The PDK used here is ASAP7 with modified .lib files: the timing, capacitance and power values were changed, while the .lef, .gds and wire RC files are unchanged. All results below are for the modified .lib, and differ from what the original PDK gives.

[src/rtl/encryption.sv]
// Streaming lowercase-character encryptor: C = (P - SK - Q) mod p, with its own
// key register and key FSM, valid/ready on both sides, one-entry output register.
module encryption #(
  parameter int P_MOD = 227,
  parameter int Q_OFF = 225,
  parameter int CNT_W = 16
) (
  input  logic             clk,
  input  logic             rst,
  input  logic [1:0]       mode,
  input  logic             key_load,
  input  logic [7:0]       secret_key,
  input  logic             ptxt_valid,
  input  logic [7:0]       ptxt,
  output logic             ptxt_ready,
  output logic             ctxt_valid,
  output logic [7:0]       ctxt,
  input  logic             ctxt_ready,
  output logic             key_valid,
  output logic             err_invalid_seckey,
  output logic             err_invalid_ptxt_char,
  output logic [CNT_W-1:0] char_count
);

  localparam logic [0:0] NO_KEY = 1'b0;
  localparam logic [0:0] KEY_OK = 1'b1;

  localparam logic [1:0] MODE_ENC = 2'b10;
  localparam logic [7:0] P8       = 8'(P_MOD);
  localparam logic [7:0] CHR_LO   = 8'h61;
  localparam logic [7:0] CHR_HI   = 8'h7A;

  // -SK - Q mod p folds to +(p - q) - SK, with one conditional +p to wrap back into range
  localparam logic signed [9:0] K_ADJ = 10'(P_MOD - Q_OFF);
  localparam logic signed [9:0] P10   = 10'(P_MOD);

  typedef struct packed {
    logic       vld;
    logic [7:0] data;
  } out_reg_t;

  logic [0:0]  state;
  logic [7:0]  key_q;
  out_reg_t    out_q;

  logic        key_legal;
  logic        chr_legal;
  logic        accept;
  logic        drain;
  logic signed [9:0] t_raw;
  logic signed [9:0] t_fix;
  logic [7:0]  enc_data;

  assign key_legal  = (secret_key != 8'd0) && (secret_key < P8);
  assign chr_legal  = (ptxt >= CHR_LO) && (ptxt <= CHR_HI);
  assign ptxt_ready = (state == KEY_OK) && (mode == MODE_ENC) && !key_load &&
                      (!out_q.vld || ctxt_ready);
  assign accept     = ptxt_valid && ptxt_ready;
  assign drain      = out_q.vld && ctxt_ready;

  always_comb begin
    t_raw = $signed({2'b00, ptxt}) + K_ADJ - $signed({2'b00, key_q});
    t_fix = (t_raw < 10'sd0) ? (t_raw + P10) : t_raw;
    enc_data = t_fix[7:0];
  end

  // Key FSM: key_load is honoured in any state and always overrides the current key status
  always_ff @(posedge clk or posedge rst) begin
    if (rst) begin
      state              <= NO_KEY;
      key_q              <= 8'd0;
      err_invalid_seckey <= 1'b0;
    end else if (key_load) begin
      if (key_legal) begin
        state              <= KEY_OK;
        key_q              <= secret_key;
        err_invalid_seckey <= 1'b0;
      end else begin
        state              <= NO_KEY;
        err_invalid_seckey <= 1'b1;
      end
    end
  end

  assign key_valid = (state == KEY_OK);

  // Output register: reload wins over drain so back-to-back characters stream at full rate
  always_ff @(posedge clk or posedge rst) begin
    if (rst) begin
      out_q                 <= '0;
      char_count            <= '0;
      err_invalid_ptxt_char <= 1'b0;
    end else begin
      err_invalid_ptxt_char <= accept && !chr_legal;
      if (accept && chr_legal) begin
        out_q.vld  <= 1'b1;
        out_q.data <= enc_data;
        char_count <= char_count + CNT_W'(1);
      end else if (drain) begin
        out_q <= '0;
      end
    end
  end

  assign ctxt_valid = out_q.vld;
  assign ctxt       = out_q.data;

endmodule
[config.mk]
export PLATFORM = asap7
export DESIGN_NAME = encryption
export DESIGN_NICKNAME = d
export VERILOG_FILES = /design/src/rtl/encryption.sv
export SDC_FILE = /design/constraint.sdc
export NUM_CORES = 1
export LEC_CHECK = 0
export BUFFER_PORTS_ARGS = -buffer_cell BUFx2_ASAP7_75t_R
export CAP_MARGIN = 15
export CORE_MARGIN = 1
export CORE_UTILIZATION = 32
export CORNER = TC
export CTS_CLUSTER_DIAMETER = 5
export DETAILED_ROUTE_END_ITERATION = 10
export HOLD_SLACK_MARGIN = 3.0
export PLACE_DENSITY_LB_ADDON = 0.25
export SLEW_MARGIN = 15
export SYNTH_ARGS = -nofsm -noshare
export SYNTH_HDL_FRONTEND = slang
export SYNTH_SLANG_ARGS = --single-unit
export TC_NLDM_LIB_FILES = /design/modified/asap7sc7p5t_AO_RVT_TT_nldm_211120.lib /design/modified/asap7sc7p5t_INVBUF_RVT_TT_nldm_220122.lib /design/modified/asap7sc7p5t_OA_RVT_TT_nldm_211120.lib /design/modified/asap7sc7p5t_SIMPLE_RVT_TT_nldm_211120.lib /design/modified/asap7sc7p5t_SEQ_RVT_TT_nldm_220123.lib
[constraint.sdc]
# times in ps, capacitances in fF
create_clock -name clk -period 390 [get_ports clk]
set_input_delay 0 -clock clk [delete_from_list [all_inputs] [get_ports clk]]
set_output_delay 0 -clock clk [all_outputs]
set_load 10 [all_outputs]
[asap7_excerpts/config.mk]
# Excerpt of asap7/config.mk
# A value set with ?= is a default, which the design's own settings replace.
export DONT_USE_CELLS          = *x1p*_ASAP7* *xp*_ASAP7*
export DONT_USE_CELLS          += SDF* ICG*
export IO_PLACER_H             ?= M4
export IO_PLACER_V             ?= M5
export MIN_ROUTING_LAYER       ?= M2
export MIN_CLK_ROUTING_LAYER   ?= M4
export MAX_ROUTING_LAYER       ?= M7
[asap7_excerpts/tech.lef]
# Excerpt of asap7/lef/asap7_tech_1x_201209.lef
LAYER M2
  TYPE ROUTING ;
  DIRECTION HORIZONTAL ;
  WIDTH 0.018 ;
  PITCH 0.045 0.036 ;
END M2
LAYER M3
  TYPE ROUTING ;
  DIRECTION VERTICAL ;
  PITCH 0.036 ;
  WIDTH 0.018 ;
END M3
LAYER M4
  TYPE ROUTING ;
  DIRECTION HORIZONTAL ;
  PITCH 0.048 ;
  WIDTH 0.024 ;
END M4
LAYER M5
  TYPE ROUTING ;
  DIRECTION VERTICAL ;
  PITCH 0.048 ;
  WIDTH 0.024 ;
END M5
LAYER M6
  TYPE ROUTING ;
  DIRECTION HORIZONTAL ;
  PITCH 0.064 ;
  WIDTH 0.032 ;
END M6
LAYER M7
  TYPE ROUTING ;
  DIRECTION VERTICAL ;
  PITCH 0.064 ;
  WIDTH 0.032 ;
  TYPE ROUTING ;
  DIRECTION VERTICAL ;
END M7
# Excerpt of asap7/lef/asap7sc7p5t_28_R_1x_220121a.lef
SITE asap7sc7p5t
  CLASS CORE ;
  SIZE 0.054 BY 0.270 ;
END asap7sc7p5t
[asap7_excerpts/setRC.tcl]
# Excerpt of asap7/setRC.tcl
# Resistance in kohm and capacitance in fF, per um of wire. Final timing uses extracted values instead.
set_layer_rc -layer M2 -resistance 4.62311E-02 -capacitance 1.84542E-01
set_layer_rc -layer M3 -resistance 3.63251E-02 -capacitance 1.53955E-01
set_layer_rc -layer M4 -resistance 2.03083E-02 -capacitance 1.89434E-01
set_layer_rc -layer M5 -resistance 1.93005E-02 -capacitance 1.71593E-01
set_layer_rc -layer M6 -resistance 1.18619E-02 -capacitance 1.76146E-01
set_layer_rc -layer M7 -resistance 1.25311E-02 -capacitance 1.47030E-01
set_wire_rc -signal -resistance 3.23151E-02 -capacitance 1.73323E-01
set_wire_rc -clock -resistance 5.13971E-02 -capacitance 1.44549E-01
[asap7_excerpts/modified/cells.lib]
/* modified .lib: these are not the original PDK's values */
/* An excerpt, not the whole library; the values are the modified ones that the flow read. Cells:
   for some kinds of gate, the type with the most total area after synthesis (run 1). It also covers
   part of the worst setup path after layout (run 1). Some of that path's arcs have their delay
   table, with only the index points near the path's slews and loads. Where several tables fit an
   arc's edges, the slowest sets its delay; tables that set no delay on this path are left out. The
   other tables are samples, cut to their first index points. All files have the units and
   conditions of the first. Everything else is left out. */
/* /design/modified/asap7sc7p5t_AO_RVT_TT_nldm_211120.lib (modified) */
library (asap7sc7p5t_AO_RVT_TT_nldm_211120) {
  delay_model : table_lookup;
  capacitive_load_unit (1,ff);
  leakage_power_unit : "1pW";
  time_unit : "1ps";
  voltage_unit : "1V";
  nom_voltage : 0.7;
  lu_table_template (delay_template_7x7_x1) {
    variable_1 : input_net_transition;
    variable_2 : total_output_net_capacitance;
  }
  cell (AO21x1_ASAP7_75t_R) {
    area : 0.08748;
    leakage_power () {
      value : 116.48;
    }
    pin (Y) {
      direction : output;
      function : "(A1 * A2) + (B)";
      max_capacitance : 46.08;
    }
    pin (A1) {
      direction : input;
      capacitance : 0.550465;
    }
    pin (A2) {
      direction : input;
      capacitance : 0.56432;
    }
    pin (B) {
      direction : input;
      capacitance : 0.56503;
    }
  }
  cell (AO22x1_ASAP7_75t_R) {
    area : 0.13122;
    pin (Y) {
      direction : output;
      function : "(A1 * A2) + (B1 * B2)";
      max_capacitance : 46.08;
      timing () {
        related_pin : "B1";
        timing_sense : positive_unate;
        timing_type : combinational;
        when : "(!A1 * A2 * B2)";
        cell_rise (delay_template_7x7_x1) {
          index_1 ("5, 10, 20");
          index_2 ("0.72, 1.44, 2.88");
          values ( \
            "9.81984, 11.5573, 14.5781", \
            "10.3577, 12.0876, 15.1161", \
            "11.4199, 13.1484, 16.1707" \
          );
        }
      }
    }
    pin (A1) {
      direction : input;
      capacitance : 0.369553;
    }
    pin (A2) {
      direction : input;
      capacitance : 0.40449;
    }
    pin (B1) {
      direction : input;
      capacitance : 0.392963;
    }
    pin (B2) {
      direction : input;
      capacitance : 0.419208;
    }
  }
}
/* /design/modified/asap7sc7p5t_INVBUF_RVT_TT_nldm_220122.lib (modified) */
library (asap7sc7p5t_INVBUF_RVT_TT_nldm_211120) {
  lu_table_template (delay_template_7x7_x1) {
    variable_1 : input_net_transition;
    variable_2 : total_output_net_capacitance;
  }
  power_lut_template (power_template_7x7_x1) {
    variable_1 : input_transition_time;
    variable_2 : total_output_net_capacitance;
  }
  cell (BUFx2_ASAP7_75t_R) {
    area : 0.0729;
    leakage_power () {
      value : 137.79;
    }
    pin (Y) {
      direction : output;
      function : "A";
      max_capacitance : 92.16;
      timing () {
        related_pin : "A";
        timing_sense : positive_unate;
        timing_type : combinational;
        cell_rise (delay_template_7x7_x1) {
          index_1 ("5, 10, 20");
          index_2 ("1.44, 2.88");
          values ( \
            "10.2835, 12.2968", \
            "11.3629, 13.334", \
            "13.3246, 15.309" \
          );
        }
      }
    }
    pin (A) {
      direction : input;
      capacitance : 0.657163;
    }
  }
  cell (INVx1_ASAP7_75t_R) {
    area : 0.04374;
    leakage_power () {
      value : 46.0429;
    }
    pin (Y) {
      direction : output;
      function : "!A";
      max_capacitance : 46.08;
      timing () {
        related_pin : "A";
        timing_sense : negative_unate;
        timing_type : combinational;
        cell_rise (delay_template_7x7_x1) {
          index_1 ("10, 20, 40, 80, 160");
          index_2 ("0.72, 1.44, 2.88, 5.76, 11.52");
          values ( \
            "6.61151, 8.82808, 13.1578, 21.8409, 39.0955", \
            "8.81083, 11.6041, 16.0851, 24.6677, 41.8318", \
            "11.9243, 15.7309, 21.4594, 30.371, 47.5099", \
            "16.0237, 21.3737, 29.4429, 41.2829, 59.2444", \
            "21.7096, 29.1116, 40.3264, 56.8258, 80.636" \
          );
        }
      }
      internal_power () {
        related_pin : "A";
        rise_power (power_template_7x7_x1) {
          index_1 ("5, 10, 20");
          index_2 ("0.72, 1.44");
          values ( \
            "0.0729456, 0.0748542", \
            "0.0697422, 0.0715428", \
            "0.068619, 0.0697572" \
          );
        }
      }
    }
    pin (A) {
      direction : input;
      capacitance : 0.750113;
    }
  }
}
/* /design/modified/asap7sc7p5t_OA_RVT_TT_nldm_211120.lib (modified) */
library (asap7sc7p5t_OA_RVT_TT_nldm_211120) {
  lu_table_template (delay_template_7x7_x1) {
    variable_1 : input_net_transition;
    variable_2 : total_output_net_capacitance;
  }
  cell (OA33x2_ASAP7_75t_R) {
    area : 0.1458;
    pin (Y) {
      direction : output;
      function : "(A1 * B1) + (A1 * B2) + (A1 * B3) + (A2 * B1) + (A2 * B2) + (A2 * B3) + (A3 * B1) + (A3 * B2) + (A3 * B3)";
      max_capacitance : 92.16;
      timing () {
        related_pin : "B3";
        timing_sense : positive_unate;
        timing_type : combinational;
        when : "(A1 * !A2 * !A3 * !B1 * !B2)";
        cell_rise (delay_template_7x7_x1) {
          index_1 ("20, 40");
          index_2 ("2.88, 5.76, 11.52");
          values ( \
            "23.1735, 27.8261, 36.3043", \
            "27.3824, 32.0222, 40.5128" \
          );
        }
      }
    }
    pin (A1) {
      direction : input;
      capacitance : 0.603431;
    }
    pin (A2) {
      direction : input;
      capacitance : 0.568421;
    }
    pin (A3) {
      direction : input;
      capacitance : 0.644016;
    }
    pin (B1) {
      direction : input;
      capacitance : 0.642169;
    }
    pin (B2) {
      direction : input;
      capacitance : 0.619488;
    }
    pin (B3) {
      direction : input;
      capacitance : 0.68453;
    }
  }
  cell (OAI21x1_ASAP7_75t_R) {
    area : 0.11664;
    leakage_power () {
      value : 72.8442;
    }
    pin (Y) {
      direction : output;
      function : "(!A1 * !A2) + (!B)";
      max_capacitance : 46.08;
    }
    pin (A1) {
      direction : input;
      capacitance : 1.30151;
    }
    pin (A2) {
      direction : input;
      capacitance : 1.11442;
    }
    pin (B) {
      direction : input;
      capacitance : 1.46331;
    }
  }
}
/* /design/modified/asap7sc7p5t_SIMPLE_RVT_TT_nldm_211120.lib (modified) */
library (asap7sc7p5t_SIMPLE_RVT_TT_nldm_211120) {
  lu_table_template (delay_template_7x7_x1) {
    variable_1 : input_net_transition;
    variable_2 : total_output_net_capacitance;
  }
  power_lut_template (power_template_7x7_x1) {
    variable_1 : input_transition_time;
    variable_2 : total_output_net_capacitance;
  }
  cell (AND2x2_ASAP7_75t_R) {
    area : 0.08748;
    leakage_power () {
      value : 88.3737;
    }
    pin (Y) {
      direction : output;
      function : "(A * B)";
      max_capacitance : 92.16;
      timing () {
        related_pin : "A";
        timing_sense : positive_unate;
        timing_type : combinational;
        cell_rise (delay_template_7x7_x1) {
          index_1 ("5, 10, 20");
          index_2 ("1.44, 2.88, 5.76");
          values ( \
            "13.1465, 15.5707, 19.7825", \
            "13.9659, 16.3828, 20.6109", \
            "15.5278, 17.9405, 22.1578" \
          );
        }
      }
    }
    pin (A) {
      direction : input;
      capacitance : 0.43016;
    }
    pin (B) {
      direction : input;
      capacitance : 0.468427;
    }
  }
  cell (FAx1_ASAP7_75t_R) {
    area : 0.20412;
    leakage_power () {
      value : 239.774;
    }
    pin (CON) {
      direction : output;
      function : "(!A * !B) + (!A * !CI) + (!B * !CI)";
      max_capacitance : 46.08;
    }
    pin (SN) {
      direction : output;
      function : "(A * B * !CI) + (A * !B * CI) + (!A * B * CI) + (!A * !B * !CI)";
      max_capacitance : 46.08;
      timing () {
        related_pin : "B";
        timing_sense : non_unate;
        timing_type : combinational;
        cell_fall (delay_template_7x7_x1) {
          index_1 ("20, 40, 80");
          index_2 ("2.88, 5.76");
          values ( \
            "57.4414, 95.0558", \
            "61.6591, 99.1347", \
            "71.1417, 108.487" \
          );
        }
      }
    }
    pin (A) {
      direction : input;
      capacitance : 1.91831;
    }
    pin (B) {
      direction : input;
      capacitance : 2.09655;
    }
    pin (CI) {
      direction : input;
      capacitance : 1.56918;
    }
  }
  cell (NAND2x1_ASAP7_75t_R) {
    area : 0.08748;
    leakage_power () {
      value : 97.622;
    }
    pin (Y) {
      direction : output;
      function : "(!A) + (!B)";
      max_capacitance : 46.08;
      timing () {
        related_pin : "A";
        timing_sense : negative_unate;
        timing_type : combinational;
        cell_rise (delay_template_7x7_x1) {
          index_1 ("5, 10");
          index_2 ("0.72, 1.44");
          values ( \
            "4.98101, 6.40382", \
            "5.8044, 7.27392" \
          );
        }
      }
    }
    pin (A) {
      direction : input;
      capacitance : 0.92087;
    }
    pin (B) {
      direction : input;
      capacitance : 0.921008;
    }
  }
  cell (NOR2x1_ASAP7_75t_R) {
    area : 0.08748;
    leakage_power () {
      value : 88.6278;
    }
    pin (Y) {
      direction : output;
      function : "(!A * !B)";
      max_capacitance : 46.08;
      timing () {
        related_pin : "A";
        timing_sense : negative_unate;
        timing_type : combinational;
        cell_rise (delay_template_7x7_x1) {
          index_1 ("5, 10");
          index_2 ("0.72, 1.44");
          values ( \
            "5.41275, 7.04902", \
            "6.28966, 7.93885" \
          );
        }
      }
    }
    pin (A) {
      direction : input;
      capacitance : 0.931265;
    }
    pin (B) {
      direction : input;
      capacitance : 0.945977;
    }
  }
  cell (OR3x1_ASAP7_75t_R) {
    area : 0.08748;
    pin (Y) {
      direction : output;
      function : "(A) + (B) + (C)";
      max_capacitance : 46.08;
      timing () {
        related_pin : "C";
        timing_sense : positive_unate;
        timing_type : combinational;
        cell_fall (delay_template_7x7_x1) {
          index_1 ("10, 20, 40");
          index_2 ("2.88, 5.76, 11.52");
          values ( \
            "24.3312, 30.7966, 42.8518", \
            "25.6283, 32.1148, 44.1699", \
            "27.9998, 34.4681, 46.5481" \
          );
        }
      }
    }
    pin (A) {
      direction : input;
      capacitance : 0.585594;
    }
    pin (B) {
      direction : input;
      capacitance : 0.547531;
    }
    pin (C) {
      direction : input;
      capacitance : 0.547815;
    }
  }
  cell (OR4x1_ASAP7_75t_R) {
    area : 0.10206;
    leakage_power () {
      value : 47.0783;
    }
    pin (Y) {
      direction : output;
      function : "(A) + (B) + (C) + (D)";
      max_capacitance : 46.08;
    }
    pin (A) {
      direction : input;
      capacitance : 0.590213;
    }
    pin (B) {
      direction : input;
      capacitance : 0.546336;
    }
    pin (C) {
      direction : input;
      capacitance : 0.542299;
    }
    pin (D) {
      direction : input;
      capacitance : 0.56156;
    }
  }
  cell (TIEHIx1_ASAP7_75t_R) {
    area : 0.04374;
    leakage_power () {
      value : 0.561173;
    }
    pin (H) {
      direction : output;
      function : "1";
    }
  }
  cell (XNOR2x2_ASAP7_75t_R) {
    area : 0.16038;
    leakage_power () {
      value : 272.018;
    }
    pin (Y) {
      direction : output;
      function : "(A * B) + (!A * !B)";
      max_capacitance : 92.16;
      timing () {
        related_pin : "B";
        timing_sense : negative_unate;
        timing_type : combinational;
        when : "!A";
        cell_rise (delay_template_7x7_x1) {
          index_1 ("5, 10, 20");
          index_2 ("1.44, 2.88, 5.76");
          values ( \
            "25.0988, 28.038, 33.384", \
            "26.4663, 29.3858, 34.7329", \
            "29.1228, 32.0644, 37.4127" \
          );
        }
      }
      internal_power () {
        related_pin : "B";
        when : "!A";
        rise_power (power_template_7x7_x1) {
          index_1 ("5, 10, 20");
          index_2 ("1.44, 2.88");
          values ( \
            "0.406444, 0.412949", \
            "0.403158, 0.409393", \
            "0.398319, 0.404554" \
          );
        }
      }
    }
    pin (A) {
      direction : input;
      capacitance : 0.826757;
    }
    pin (B) {
      direction : input;
      capacitance : 0.799296;
    }
  }
}
/* /design/modified/asap7sc7p5t_SEQ_RVT_TT_nldm_220123.lib (modified) */
library (asap7sc7p5t_SEQ_RVT_TT_nldm_220123) {
  lu_table_template (delay_template_7x7) {
    variable_1 : input_net_transition;
    variable_2 : total_output_net_capacitance;
  }
  power_lut_template (passive_power_template_7x1) {
    variable_1 : input_transition_time;
  }
  cell (DFFASRHQNx1_ASAP7_75t_R) {
    area : 0.37908;
    leakage_power () {
      value : 328.953;
    }
    pin (QN) {
      direction : output;
      function : "IQN";
      max_capacitance : 46.08;
      timing () {
        related_pin : "CLK";
        timing_sense : non_unate;
        timing_type : rising_edge;
        cell_fall (delay_template_7x7) {
          index_1 ("10, 20, 40");
          index_2 ("2.88, 5.76, 11.52");
          values ( \
            "46.1934, 55.1909, 69.676", \
            "48.4452, 57.4443, 71.9305", \
            "52.2425, 61.2443, 75.7408" \
          );
        }
      }
    }
    pin (CLK) {
      direction : input;
      capacitance : 0.495302;
      internal_power () {
        when : "(!D * !RESETN * !SETN * !QN)";
        rise_power (passive_power_template_7x1) {
          index_1 ("5, 10, 20");
          values ( \
            "0.19225, 0.190158, 0.186644" \
          );
        }
      }
    }
    pin (D) {
      direction : input;
      capacitance : 0.600997;
    }
    pin (RESETN) {
      direction : input;
      capacitance : 0.791575;
    }
    pin (SETN) {
      direction : input;
      capacitance : 1.15501;
    }
    ff (IQN,IQNN) {
      clear : "!SETN";
      clocked_on : "CLK";
      next_state : "!D";
      preset : "!RESETN";
    }
  }
}
# results with the modified .lib
# Word-level counts from Yosys, hierarchy flattened
# Cells that the tools add are included.
[op_classes] n_addsub=4 multipliers=0 div_mod_pow=0 order_cmp=4 eq_ne=1 shift=0 muxes=5 bitwise=0 n_reduce_logical=16
[ops] operator="$mux W9" n=2
[ops] operator="$add A16 B1 Y16 const B" n=1
[ops] operator="$lt A10 B1 Y1 const B" n=1
[ops] operator="$sub A9 B8 Y10" n=1
[ops] operator="$add A8 B2 Y9 const B" n=1
[ops] operator="$logic_and A1 B1 Y1" n=9
[ops] operator="$add A8 B6 Y8 const B" n=1
[ops] operator="$ge A8 B7 Y1 const B" n=1
[ops] operator="$le A8 B7 Y1 const B" n=1
[ops] operator="$lt A8 B8 Y1 const B" n=1
[ops] operator="$mux W8" n=1
[ops] operator="$reduce_bool A8 Y1" n=1
[ops] operator="$logic_not A1 Y1" n=3
[ops] operator="$eq A2 B2 Y1 const B" n=1
[ops] operator="$mux W1" n=2
[ops] operator="$reduce_and A2 Y1" n=1
[ops] operator="$reduce_bool A2 Y1" n=1
[ops] operator="$logic_or A1 B1 Y1" n=1
[word_totals] ff_bits=36 latch_bits=0 mem_bits_rw=0 mem_bits_ro=0 input_bits=23 out_inout_bits=29 wordCells=37 memories=0

# Depth between registers and ports, before layout
# Gate-level depths: netlist (run 1).
[depth] word_depth=7 depth_mapped=11 ltp_nobuf=9

# Worst setup path before layout (run 1)
# OpenSTA, ideal clock, no wires.
[synth_timing] kind="reg-to-reg" from="register key_q[4]" to="register out_q (netlist bit ctxt[6])" setup_ps=12.3 arrival_time_ps=275.3 required_ps=377.7 slack_ps=102.4 stages_incl_launch_ff=11 n_path_buf=1 period_less_slack_ps=287.6 cell_sequence="DFFASRHQNx1 -> INVx1 -> FAx1 -> INVx1 -> OA33x2 -> AOI221x1 -> OR4x1 -> BUFx2 -> OR3x1 -> XNOR2x2 -> AO22x1"
[synth_via] elab_chain_len=4 elab_cells_between_ends=5 classes_between="add/sub (2); order compare (1); mux (2)"
[synth_lines] element="start: declaration" line_no="43" rtl="logic [7:0] key_q;"
[synth_lines] element="start signal: assignment" line_no="76" rtl="key_q <= secret_key;"
[synth_lines] element="$sub A9 B8 Y10 *" line_no="62" rtl="t_raw = $signed({2'b00, ptxt}) + K_ADJ - $signed({2'b00, key_q});"
[synth_lines] element="$add A8 B6 Y8 / $lt A10 B1 Y1 (equally long branches)" line_no="63" rtl="t_fix = (t_raw < 10'sd0) ? (t_raw + P10) : t_raw;"
[synth_lines] element="$mux W8 *" line_no="63"
[synth_lines] element="$mux W9 *" line_no="95" rtl="if (accept && chr_legal) begin"
[synth_lines] element="end: declaration" line_no="44" rtl="out_reg_t out_q;"
# Every way passes the cells marked *; elsewhere a longest branch is shown, timed or not.
# A chain may end at the register's enable or synchronous reset.

# Worst setup path after layout (run 1)
# Ends and elaborated chain as after synthesis.

# The excerpt's cells in the synthesized netlist (run 1)
[synth_cell_usage] lib_cell="DFFASRHQNx1" n=36 area_um2=13.647
[synth_cell_usage] lib_cell="XNOR2x2" n=18 area_um2=2.887
[synth_cell_usage] lib_cell="INVx1" n=43 area_um2=1.881
[synth_cell_usage] lib_cell="NAND2x1" n=21 area_um2=1.837
[synth_cell_usage] lib_cell="OR4x1" n=14 area_um2=1.429
[synth_cell_usage] lib_cell="OR3x1" n=16 area_um2=1.400
[synth_cell_usage] lib_cell="NOR2x1" n=14 area_um2=1.225
[synth_cell_usage] lib_cell="OAI21x1" n=10 area_um2=1.166
[synth_cell_usage] lib_cell="AND2x2" n=10 area_um2=0.875
[synth_cell_usage] lib_cell="AO21x1" n=8 area_um2=0.700
[synth_cell_usage] lib_cell="FAx1" n=3 area_um2=0.612
[synth_cell_usage] lib_cell="AO22x1" n=4 area_um2=0.525
[synth_cell_usage] lib_cell="BUFx2" n=6 area_um2=0.437
[synth_cell_usage] lib_cell="OA33x2" n=1 area_um2=0.146
[synth_cell_usage] lib_cell="TIEHIx1" n=1 area_um2=0.044
[synth_cell_usage] lib_cell="other types (19)" n=62 area_um2=7.523
[synth_cell_usage] lib_cell="all cells" n=267 area_um2=36.333

# Worst setup path after layout (run 1), arc by arc
# Loads are pin plus wire capacitance. Wire resistance can move a delay away from a plain table lookup.
[layout_launch] kind="reg-to-reg" launch_clock_arrival_ps=31.7
[layout_arcs] lib_cell="DFFASRHQNx1" arc="CLK->QN" edge_in_out="rise->fall" wire_delay_in_ps=0.0 input_transition_ps=21.6 fanout=5 load_cap_fF=4.64 arc_delay_ps=54.0
[layout_arcs] lib_cell="INVx1" arc="A->Y" edge_in_out="fall->rise" wire_delay_in_ps=0.5 input_transition_ps=35.2 fanout=1 load_cap_fF=2.12 arc_delay_ps=17.3
[layout_arcs] lib_cell="FAx1" arc="B->SN" edge_in_out="rise->fall" wire_delay_in_ps=0.1 input_transition_ps=20.9 fanout=5 load_cap_fF=3.30 arc_delay_ps=62.3
[layout_arcs] lib_cell="INVx1" arc="A->Y" edge_in_out="fall->rise" wire_delay_in_ps=0.2 input_transition_ps=69.9 fanout=4 load_cap_fF=3.24 arc_delay_ps=28.7
[layout_arcs] lib_cell="OA33x2" arc="B3->Y" edge_in_out="rise->rise" wire_delay_in_ps=0.2 input_transition_ps=34.6 fanout=4 load_cap_fF=4.01 arc_delay_ps=27.8
[layout_arcs] lib_cell="AOI221x1" arc="B2->Y" edge_in_out="rise->fall" wire_delay_in_ps=0.6 input_transition_ps=18.1 fanout=1 load_cap_fF=0.65 arc_delay_ps=7.5
[layout_arcs] lib_cell="OR4x1" arc="C->Y" edge_in_out="fall->fall" wire_delay_in_ps=0.0 input_transition_ps=11.1 fanout=8 load_cap_fF=7.54 arc_delay_ps=40.3
[layout_arcs] lib_cell="OR3x1" arc="C->Y" edge_in_out="fall->fall" wire_delay_in_ps=0.7 input_transition_ps=39.6 fanout=4 load_cap_fF=3.10 arc_delay_ps=28.3
[layout_arcs] lib_cell="XNOR2x2" arc="B->Y" edge_in_out="fall->rise" wire_delay_in_ps=0.2 input_transition_ps=18.1 fanout=1 load_cap_fF=0.49 arc_delay_ps=26.7
[layout_arcs] lib_cell="AO22x1" arc="B1->Y" edge_in_out="rise->rise" wire_delay_in_ps=0.0 input_transition_ps=7.6 fanout=1 load_cap_fF=0.65 arc_delay_ps=9.9
[layout_capture] arrival_time_ps=337.0 required_ps=409.3 slack_ps=72.3

# results with the modified .lib
==> metrics.md, run 1 <==
| Metric | Value |
|---|---|
| Outcome | complete, no violations |
| Leak Pwr | 31.6 nW |
| Type of origin of the critical path | flop |
| Cell taking the most area after synthesis | DFFASRHQNx1 |
| Post-synthesis instance total | 267 |
| Util after Layout | 42.2% |
| First drt pass iteration count | 4 |
| Ant diodes | 0 |
| Top-area cell type share of the netlist area | 37.6% |
| Max Cap Viol | 0 |
| Reg2reg end | ctxt[6] |
| Pre-CTS setup slack | 78.4 ps |
| Latest clock arrival within the worst-skew pair | 32 ps |
| Syn avg cell area | 0.136 um2 |
| Cell variety after synth | 34 |
| Final Critical Period | 318 ps |
| Sequential share of the synthesized area | 37.6% |
| Drt drc | 0 |
| Number of global-route vias before repair | 2577 |
| Setup ws final | 72.3 ps |
| #FFs+latches synth | 36 |
| Slowest-stage cell, CP | FAx1 |
| Horiz. Die Dim | 12.7 um |
| H-tree levels | 2 |
| CTS buffer count | 5 |
| IO Count | 52 |
| Period utilization | 81.5% |
| Setup Buffers After CTS | 0 |
| Post-synth ARST share | 100% |
| Clock sink total | 36 |
| Total grt overflow | 0 |
| RSZ-0062 raised after global routing | no |
| VDD IR max | 1.86 mV |
| Fmax | 3150 MHz |
| Final ANT Viol Nets | 0 |
| Vias/cell | 5.83 |
| Area grow syn2layout | 29.5% |
| Area contributors post-synth | DFFASRHQNx1, XNOR2x2, INVx1, NAND2x1, OR4x1 |
| Nets | 419 |
| DR iter-0 viols | 55 |
| Clock transition at the registers of the reported paths | 22 ps |
| Worst reg2reg path startpoint | key_q[4] |
| Largest net degree at the start of global routing | 37 |
| Crit path capture | ctxt[6] |
| CTS max path bufs | 2 |
| Final Non-Filler Cells | 471 |
| Hold Crit Class | primary input to flop |
| Critical path buffers and inverters | 2 |
| Crit path from | key_q[4] |
| Ys flop type | DFFASRHQNx1 |
| Hold slack | 6.69 ps |
| Worst Setup End Kind | flop |
| Measured slew at the worst slew-check pin | 72.5 ps |
| Crit path cell chain | INVx1 > FAx1 > INVx1 > OA33x2 > AOI221x1 > OR4x1 > OR3x1 > XNOR2x2 > AO22x1 |
| Slew headroom | 77.3% |
| Gr usage total | 5.38% |
| CTS tree | done |
| Critical path arrival | 337 ps |
| Endpoints failing setup | 0 |
| CP Class | flop to flop |
| Setup TNS | 0 ps |
| Warnings from Yosys | 1 |
| Die H | 12.7 um |
| CP required | 409 ps |
| Wirelength per Cell | 1.48 um |
| CTS Root Cell | BUFx2 |
| Final Routed Wirelength | 698 um |
| Worst-case reg-to-reg path depth | 9 |
| Hold path depth | 5 |
| Top delay family on crit path | simple AND/OR/NAND/NOR gates |
| Max-slew violation count | 0 |
| Hpwl dp | 541 um |
| Hold Violations, Final | 0 |
| Port Buffers | 51 |
| Worst path depth | 9 |
| Die footprint | 160 um2 |
| Core area | 111 um2 |
| Max incr delay on CP | 62 ps |
| First-pass GRT wire length | 1.16 mm |
| Mapped cell area | 36.3 um2 |
| CP max FO | 8 |
| Starting density of the core | 32.6% |
| Share of cells above drive strength 1 | 39.4% |
| Placer Congestion | 0.535 |
| Vias | 2744 |
| Placed instance count | 424 |
| R2r setup slk | 72 ps |
| Pwr/cell area | 6000 mW/mm2 |
| Crit path top cell by count | INVx1 |
| Std-Cell Rows | 39 |
| Layout Skew | 3.29 ps |
==> power by group <==
part / switching [W] / total, W / internal (W)
logic: 0.0000890 / 0.000149 / 0.0000599
clock network: 0.0000382 / 0.0000566 / 0.0000184
registers: 0.00000932 / 0.0000768 / 0.0000675
==> synthesized netlist by cell type (2+ instances only) <==
cell type,number
FAx1,3
OA211x2,3
XNOR2x1,2
OR4x1,14
OA21x2,11
DFFASRHQNx1,36
INVx1,43
NOR3x1,2
AO32x1,3
XOR2x2,7
OR3x1,16
AND4x1,5
NOR2x1,14
AND2x2,10
NAND2x1,21
OAI21x1,10
MAJx2,2
OR5x1,5
AO21x1,8
XNOR2x2,18
AOI211x1,2
AND3x1,9
AO22x1,4
OR2x2,4
BUFx2,6
==> worst min path at each step <==
stage | slack, ps | from | to
6_report | 7 | ptxt[3] | err_invalid_ptxt_char
5_1_grt | 6 | ptxt[3] | err_invalid_ptxt_char
4_1_cts | 3 | ctxt_ready | ctxt[5]
3_5_place_dp | 18 | secret_key[2] | key_q[2]
3_3_place_gp | 18 | secret_key[2] | key_q[2]
2_1_floorplan | 8 | secret_key[0] | key_q[0]
==> cell usage in the layout (no fill, tap or decap), types with 2 or more instances in the layout <==
master       instances
AO21x1               8
OR3x1               16
OA21x2              11
AND4x1               5
AND2x2              10
TIEHIx1             36
OR4x1               14
XNOR2x1              2
XOR2x2               7
BUFx2               95
INVx1               43
XNOR2x2             18
BUFx6f               2
AO22x1               4
FAx1                 3
DFFASRHQNx1         36
AND3x1               9
OR5x1                5
NOR2x1              14
MAJx2                2
OR2x2                4
OAI21x1             10
AO32x1               3
AOI211x1             2
NAND2x1             21
OA211x2              3
NOR3x1               2
==> repair_timing <==
item | in CTS | in global routing
hold buffers | 34 | 4
resized for setup | 0 | 0
endpoints found under the hold margin | 19 | 9
==> per-layer routing <==
metal,GRT usage [%],wire [um],share of wire [%],up-vias
M1,-,-,-,1108
M2,11.9,278,40,1484
M3,10.6,336,48,117
M4,1.77,49,7.0,35
M5,2.15,33,4.7,0
M6,0,0,0,0
M7,0,0,0,-
==> worst min-delay path, stage by stage <==
cell	delay (ps)
BUFx2	13
AND3x1	13
NOR3x1	8
NOR2x1	5
BUFx2	10
==> area by class of cell <==
class                           count  area (um2)
Clock buffer                        7       0.642
Fill cell                         614        64.4
Inverter                           43        1.88
Multi-Input combinational cell    180        20.2
Timing Repair Buffer               91        6.78
Sequential cell                    36        13.6
Tie cell                           36        1.57
Tap cell                           78        2.27
==> metrics by stage <==
stage          cell area, um2  total power [W]
6_report                 47.0         0.000282
5_1_grt                  47.0         0.000295
4_1_cts                  46.5         0.000283
3_5_place_dp             43.3         0.000221
3_3_place_gp             43.3         0.000221
2_1_floorplan            37.9         0.000202
==> flip-flops by register name, summed over array words and instances, names as in the netlist <==
register               count
err_invalid_seckey         1
ctxt                       8
key_valid                  1
err_invalid_ptxt_char      1
key_q                      8
char_count                16
ctxt_valid                 1
==> logic make-up after synthesis <==
logic type / after synthesis / share of synthesized area [%]
flip-flops: 36 / 37.6
adder cells (fa/ha/maj): 5 / 2.41
AND/OR/NAND/NOR: 102 / 26.4
other: 1 / 0.120
buffers and inverters: 50 / 6.62
XOR/XNOR: 27 / 12.0
AO/OA/AOI/OAI: 46 / 14.9
(Power assumes the default switching activity.)
==> run 2: changes to the inputs <==
==> constraint.sdc (replaced) <==
# times in ps, capacitances in fF
create_clock -name clk -period 290 [get_ports clk]
set_input_delay 0 -clock clk [delete_from_list [all_inputs] [get_ports clk]]
set_output_delay 0 -clock clk [all_outputs]
set_load 10 [all_outputs]
# results with the modified .lib
==> metrics.md, run 2 (synthesis results as in run 1) <==
| Metric | Value |
|---|---|
| Critical path buffers and inverters | 1 (-1) |
| Vias/cell | 5.79 (-0.60%) |
| Wirelength per Cell | 1.46 um (-1.5%) |
| Measured slew at the worst slew-check pin | 75.7 ps (+3.15 ps) |
| CTS tree | done |
| Post-DP Area | 43.9 um2 (+1.4%) |
| Share of cells above drive strength 1 | 40.6% (+1.2 points) |
| Die H | 12.7 um (unchanged) |
| Drt drc | 0 (unchanged) |
| Top delay family on crit path | XOR/XNOR gates |
| First drt pass iteration count | 2 (-2) |
| M3 Wirelength | 346 um (+3.0%) |
| CP Class | flop to flop |
| CTS Root Cell | BUFx2 |
| Total grt overflow | 0 (unchanged) |
| Core area | 111 um2 (unchanged) |
| Worst reg2reg path startpoint | key_q[1] |
| Fillcell total | 628 (+2.3%) |
| Hpwl dp | 557 um (+2.8%) |
| Max incr delay on CP | 45 ps (-17 ps) |
| CTS max path bufs | 2 (unchanged) |
| Clock transition at the registers of the reported paths | 24 ps (+2 ps) |
| Outcome | complete, no violations |
| Placer Congestion | 0.545 (+1.7%) |
| Final Critical Period | 263 ps (-54.6 ps) |
| M4 WL | 48 um (-2.0%) |
| Period utilization | 90.7% (+9.3 points) |
| Reg2reg end | ctxt[3] |
| Critical path arrival | 285 ps (-52 ps) |
| Biggest register | char_count |
| Std-Cell Rows | 39 (unchanged) |
| IO Count | 52 (unchanged) |
| Hold Violations, Final | 0 (unchanged) |
| Most frequent cells in the layout | BUFx2, INVx1, DFFASRHQNx1, TIEHIx1, NAND2x1 |
| Endpoints failing setup | 0 (unchanged) |
| Number of global-route vias before repair | 2676 (+3.8%) |
| Horiz. Die Dim | 12.7 um (unchanged) |
| Nets | 426 (+1.7%) |
| Ant diodes | 0 (unchanged) |
| Hold Startpoint | ctxt_ready |
| Largest register FFs | 16 (unchanged) |
| Most common cell after layout, fill and taps aside | BUFx2 |
| Latest clock arrival within the worst-skew pair | 33 ps (about the same) |
| Final ANT Viol Nets | 0 (unchanged) |
| Max Cap Viol | 0 (unchanged) |
| Slew headroom | 76.3% (-0.98 points) |
| RSZ-0062 raised after global routing | no |
| Vias | 2774 (+1.1%) |
| Port Buffers | 51 (unchanged) |
| Largest net degree at the start of global routing | 37 (unchanged) |
| Worst Setup End Kind | flop |
| Area grow syn2layout | 31.0% |
| Slowest-stage cell, CP | DFFASRHQNx1 |
| Hold Crit Class | primary input to flop |
| CTS buffer count | 5 (unchanged) |
| Final Routed Wirelength | 699 um (+0.14%) |
| Final instance area | 47.6 um2 (+1.2%) |
| Type of origin of the critical path | flop |
| DR iter-0 viols | 60 (+9.1%) |
| Gr usage total | 5.41% (+0.034 points) |
| Clock sink total | 36 (unchanged) |
| M2 wire length | 275 um (-1.1%) |
| Setup TNS | 0 ps (unchanged) |
| Hold endpoint | ctxt_valid |
| Pwr/cell area | 8190 mW/mm2 (+36%) |
| Max-slew violation count | 0 (unchanged) |
| CP max FO | 7 (-1) |
| R2r setup slk | 27 ps (-45 ps) |
| Leak Pwr | 32.3 nW (+2.2%) |
| Crit path cell chain | XOR2x2 > NOR2x1 > FAx1 > OA33x2 > AOI221x1 > OR4x1 > BUFx3 > OR3x1 > XNOR2x2 > AO22x1 |
| CP required | 312 ps (-98 ps) |
| Die footprint | 160 um2 (unchanged) |
| Layout Skew | 3.45 ps (+0.166 ps) |
| VDD IR max | 2.56 mV (+37%) |
| Fmax | 3800 MHz (+21%) |
| Starting density of the core | 32.6% (unchanged) |
| Hold path depth | 5 (unchanged) |
| Worst-case reg-to-reg path depth | 10 (+1) |
| H-tree levels | 2 (unchanged) |
| First-pass GRT wire length | 1.17 mm (+0.86%) |
-- run 2: cell types whose count changed in the layout (fill, tap and decap cells not counted) --
cell	delta
BUFx2	-1
BUFx3	+9
BUFx6f	-2
INVx3	+2
-- run 2: worst max-delay path by stage --
stage / to / startpoint / depth (start not counted) / slack (ps)
after CTS: ctxt[3] / key_q[1] / 10 / 25
after detailed placement: ctxt[3] / key_q[4] / 10 / 0.9
final: ctxt[3] / key_q[1] / 10 / 27
after floorplan: ctxt[6] / key_q[4] / 10 / 2
after global placement: ctxt[3] / key_q[4] / 10 / 4
after global routing: ctxt[3] / key_q[1] / 10 / 18
-- run 2: per-stage QoR --
stage | setup slack [ps] | total power, W | utilization, % | hold slack [ps] | std cells
after floorplan | 2.36 | 0.000271 | - | 7.88 | 302
after detailed placement | 0.904 | 0.000302 | 39.4 | 18.6 | 431
after global routing | 18.2 | 0.000408 | 42.7 | 3.12 | 479
final | 26.9 | 0.000390 | 42.7 | 4.12 | 479
after global placement | 3.54 | 0.000301 | 39.4 | 18.6 | 431
after CTS | 25.2 | 0.000393 | 42.7 | 3.03 | 479
-- run 2: worst reg2reg max path: cells and delay by family (launching register included) --
family                     cells  stage delay, ps
buffers and inverters          1              16
AOI/OAI and AO/OA              3              50
DFF                            1              45
adders and majority gates      1              28
and+or+nand+nor                3              54
xor gates and xnor gates       2              59
-- run 2: power breakdown --
| part | internal (W) | switching (W) | total (W) | leakage (nW) |
|---|---|---|---|---|
| logic | 0.0000846 | 0.000125 | 0.000210 | 24.5 |
| registers | 0.0000906 | 0.00000892 | 0.0000996 | 7.04 |
| clock network | 0.0000240 | 0.0000567 | 0.0000807 | 0.793 |
-- run 2: per-layer routing --
metal | global-route usage, % | up-vias | part of all wire, %
M1 | - | 1123 | -
M2 | 12.1 | 1507 | 39
M3 | 10.7 | 111 | 49
M4 | 1.74 | 33 | 6.9
M5 | 1.95 | 0 | 4.0
M6 | 0 | 0 | 0
M7 | 0 | - | 0
-- run 2: what timing repair did --
action | CTS | global route
endpoints found under the hold margin | 55 | 0
hold buffers | 38 | 0
setup buffers | 2 | 0
resized for setup | 0 | 0
endpoints found under the setup margin | 1 | 0
-- run 2: cell type report --
cell class	count	area, um2	share of cell area, %
repair buffers	98	7.28	15.3
clock inverters	2	0.146	0.306
clock buffers	6	0.569	1.19
multi-input cells	180	20.2	42.5
well taps	78	2.27	4.78
tie cells	36	1.57	3.31
flip-flops and latches	36	13.6	28.7
inverters	43	1.88	3.95
==> run 3: changes to the inputs <==
==> constraint.sdc (replaced) <==
# times in ps, capacitances in fF
create_clock -name clk -period 290 [get_ports clk]
set_input_delay 14.5 -clock clk [delete_from_list [all_inputs] [get_ports clk]]
set_output_delay 14.5 -clock clk [all_outputs]
set_load 10 [all_outputs]
# results with the modified .lib
==> metrics.md, run 3 (synthesis results as in run 1) <==
| Metric | Value |
|---|---|
| First-pass GRT wire length | 1.13 mm (-3.2%) |
| Final ANT Viol Nets | 0 (unchanged) |
| P_sw | 0.000184 W (-3.4%) |
| Vias | 2674 (-3.6%) |
| Std-Cell Rows | 39 (unchanged) |
| Drt drc | 0 (unchanged) |
| Sequential share of power | 26.3% (+0.8 points) |
| Combinational share of power | 53.7% (about the same) |
| Crit path from | key_q[1] |
| Worst reg2reg path startpoint | key_q[1] |
| Gr usage total | 5.25% (-0.17 points) |
| Final Critical Period | 265 ps (+1.88 ps) |
| Fillcell total | 594 (-5.4%) |
| Largest register FFs | 16 (unchanged) |
| Hold Startpoint | secret_key[4] |
| Hpwl dp | 551 um (-0.95%) |
| H-tree levels | 2 (unchanged) |
| CP max FO | 7 (unchanged) |
| Pwr Total | 0.000379 W (-2.7%) |
| Largest net degree at the start of global routing | 37 (unchanged) |
| R2r setup slk | 25 ps (-2 ps) |
| CTS buffer count | 5 (unchanged) |
| Placer Congestion | 0.549 (+0.79%) |
| Critical path arrival | 284 ps (about the same) |
| Crit path cell chain | XOR2x2 > NOR2x1 > FAx1 > OA33x2 > AOI221x1 > OR4x1 > BUFx3 > OR3x1 > XNOR2x2 > AO22x1 |
| Crit path capture | ctxt[3] |
| Endpoints failing setup | 0 (unchanged) |
| Port Buffers | 51 (unchanged) |
| Most frequent cells in the layout | BUFx2, INVx1, DFFASRHQNx1, TIEHIx1, NAND2x1 |
| Die footprint | 160 um2 (unchanged) |
| DR iter-0 viols | 51 (-15%) |
| Worst-case reg-to-reg path depth | 10 (unchanged) |
| Measured slew at the worst slew-check pin | 75.7 ps (+0.0490 ps) |
| Nets | 402 (-5.6%) |
| Pre-CTS setup slack | -0.146 ps (-1.05 ps) |
| Area grow syn2layout | 26.1% |
| CTS-repair resized insts | 0 (unchanged) |
| Worst path depth | 10 (unchanged) |
| Leak Pwr | 30.4 nW (-5.8%) |
| Switching part of the total | 48.5% (-0.35 points) |
| CTS max path bufs | 2 (unchanged) |
| Max Cap Viol | 0 (unchanged) |
| Clock transition at the registers of the reported paths | 22 ps (-2 ps) |
| Hold Crit Class | primary input to flop |
| Biggest register | char_count |
| Pwr/cell area | 8270 mW/mm2 (+1.0%) |
| Clock sink total | 36 (unchanged) |
| IO Count | 52 (unchanged) |
| Most common cell after layout, fill and taps aside | BUFx2 |
| Share of cells above drive strength 1 | 36.9% (-3.8 points) |
| Horiz. Die Dim | 12.7 um (unchanged) |
| M4 WL | 39 um (-19%) |
| Type of origin of the critical path | flop |
| CP required | 309 ps (-2 ps) |
| Slew headroom | 76.3% (about the same) |
| Latest clock arrival within the worst-skew pair | 32 ps (about the same) |
| Max-slew violation count | 0 (unchanged) |
| Clk pwr share | 20.0% (-0.7 points) |
| Layout Skew | 3.56 ps (+0.110 ps) |
| Setup ws final | 25.0 ps (-1.88 ps) |
| Outcome | complete, no violations |
| RSZ-0062 raised after global routing | no |
| Die H | 12.7 um (unchanged) |
| Critical path buffers and inverters | 1 (unchanged) |
| Hold path depth | 3 (-2) |
| Total grt overflow | 0 (unchanged) |
| M3 Wirelength | 324 um (-6.4%) |
| Core area | 111 um2 (unchanged) |
| Starting density of the core | 32.6% (unchanged) |
| CTS Root Cell | BUFx2 |
| CP Class | flop to flop |
| Vias/cell | 5.88 (+1.5%) |
| Worst Setup End Kind | flop |
| VDD IR max | 2.80 mV (+9.4%) |
| Cell-internal power | 0.000195 W (-2.1%) |
| Ant diodes | 0 (unchanged) |
| First drt pass iteration count | 2 (unchanged) |
| Area of the multi-input gates | 20.2 um2 (unchanged) |
| Reg2reg end | ctxt[3] |
| Wirelength per Cell | 1.48 um (+1.5%) |
| Max incr delay on CP | 44 ps (about the same) |
| Top delay family on crit path | XOR/XNOR gates |
| Flip-flop and latch area | 13.6 um2 (unchanged) |
| Fmax | 3770 MHz (-0.71%) |
| Hold Violations, Final | 0 (unchanged) |
| Number of global-route vias before repair | 2532 (-5.4%) |
| M2 wire length | 276 um (+0.36%) |
| Slowest-stage cell, CP | DFFASRHQNx1 |
| CTS tree | done |
| Period utilization | 91.4% (+0.65 points) |
| Final Routed Wirelength | 674 um (-3.6%) |
[run 3: cell count changes in the layout (fill, tap and decap cells not counted)]
cell	delta
INVx3	-1
BUFx10	-1
BUFx2	-23
BUFx8	+1
[run 3: per-layer routing]
metal,part of all wire (%),track usage [%],vias up
M7,0,0,-
M6,0,0,0
M5,4.9,2.36,0
M4,5.8,1.55,36
M3,48,10.1,101
M2,41,11.8,1462
M1,-,-,1075
[run 3: stage by stage]
| step | area [um2] | hold slack (ps) | util (%) | cells | TNS [ps] |
|---|---|---|---|---|---|
| detailed placement | 43.9 | 33.1 | 39.4 | 431 | -0.146 |
| finish | 45.8 | 6.23 | 41.1 | 455 | 0 |
| global placement | 43.9 | 33.1 | 39.4 | 431 | 0 |
| global route | 45.8 | 4.21 | 41.1 | 455 | 0 |
| floorplan | 37.9 | 22.4 | - | 302 | 0 |
| CTS | 45.8 | 5.38 | 41.1 | 455 | 0 |
[run 3: worst min-delay path by stage]
stage                     slack [ps]        to
final                              6  key_q[4]
after floorplan                   22  key_q[0]
after CTS                          5  key_q[3]
after global routing               4  key_q[4]
after detailed placement          33  key_q[3]
after global placement            33  key_q[2]
[run 3: what timing repair did]
action	CTS	global route
endpoints found under the hold margin	16	0
hold buffers	14	0
setup endpoints to repair	2	0
setup buffers	2	0
[run 3: power groups by stage]
stage | Combinational (W) | Clock, W | Sequential, W
4_1_cts | 0.000205 | 0.0000785 | 0.000100
5_1_grt | 0.000214 | 0.0000832 | 0.000101
2_1_floorplan | 0.000168 | 0 | 0.000103
3_3_place_gp | 0.000199 | 0 | 0.000102
6_report | 0.000203 | 0.0000760 | 0.0000997
3_5_place_dp | 0.000200 | 0 | 0.000102
[run 3: cell type report]
type	instances	share of cell area (%)
Sequential cell	36	29.8
Multi-Input combinational cell	180	44.2
Clock buffer	7	1.34
Tie cell	36	3.44
Inverter	43	4.10
Clock inverter	1	0.159
Tap cell	78	4.96
Timing Repair Buffer	74	12.1
[run 3: worst min-delay path, cell delays in order]
cell    delay, ps
BUFx2           9
BUFx2          11
OA21x2         15
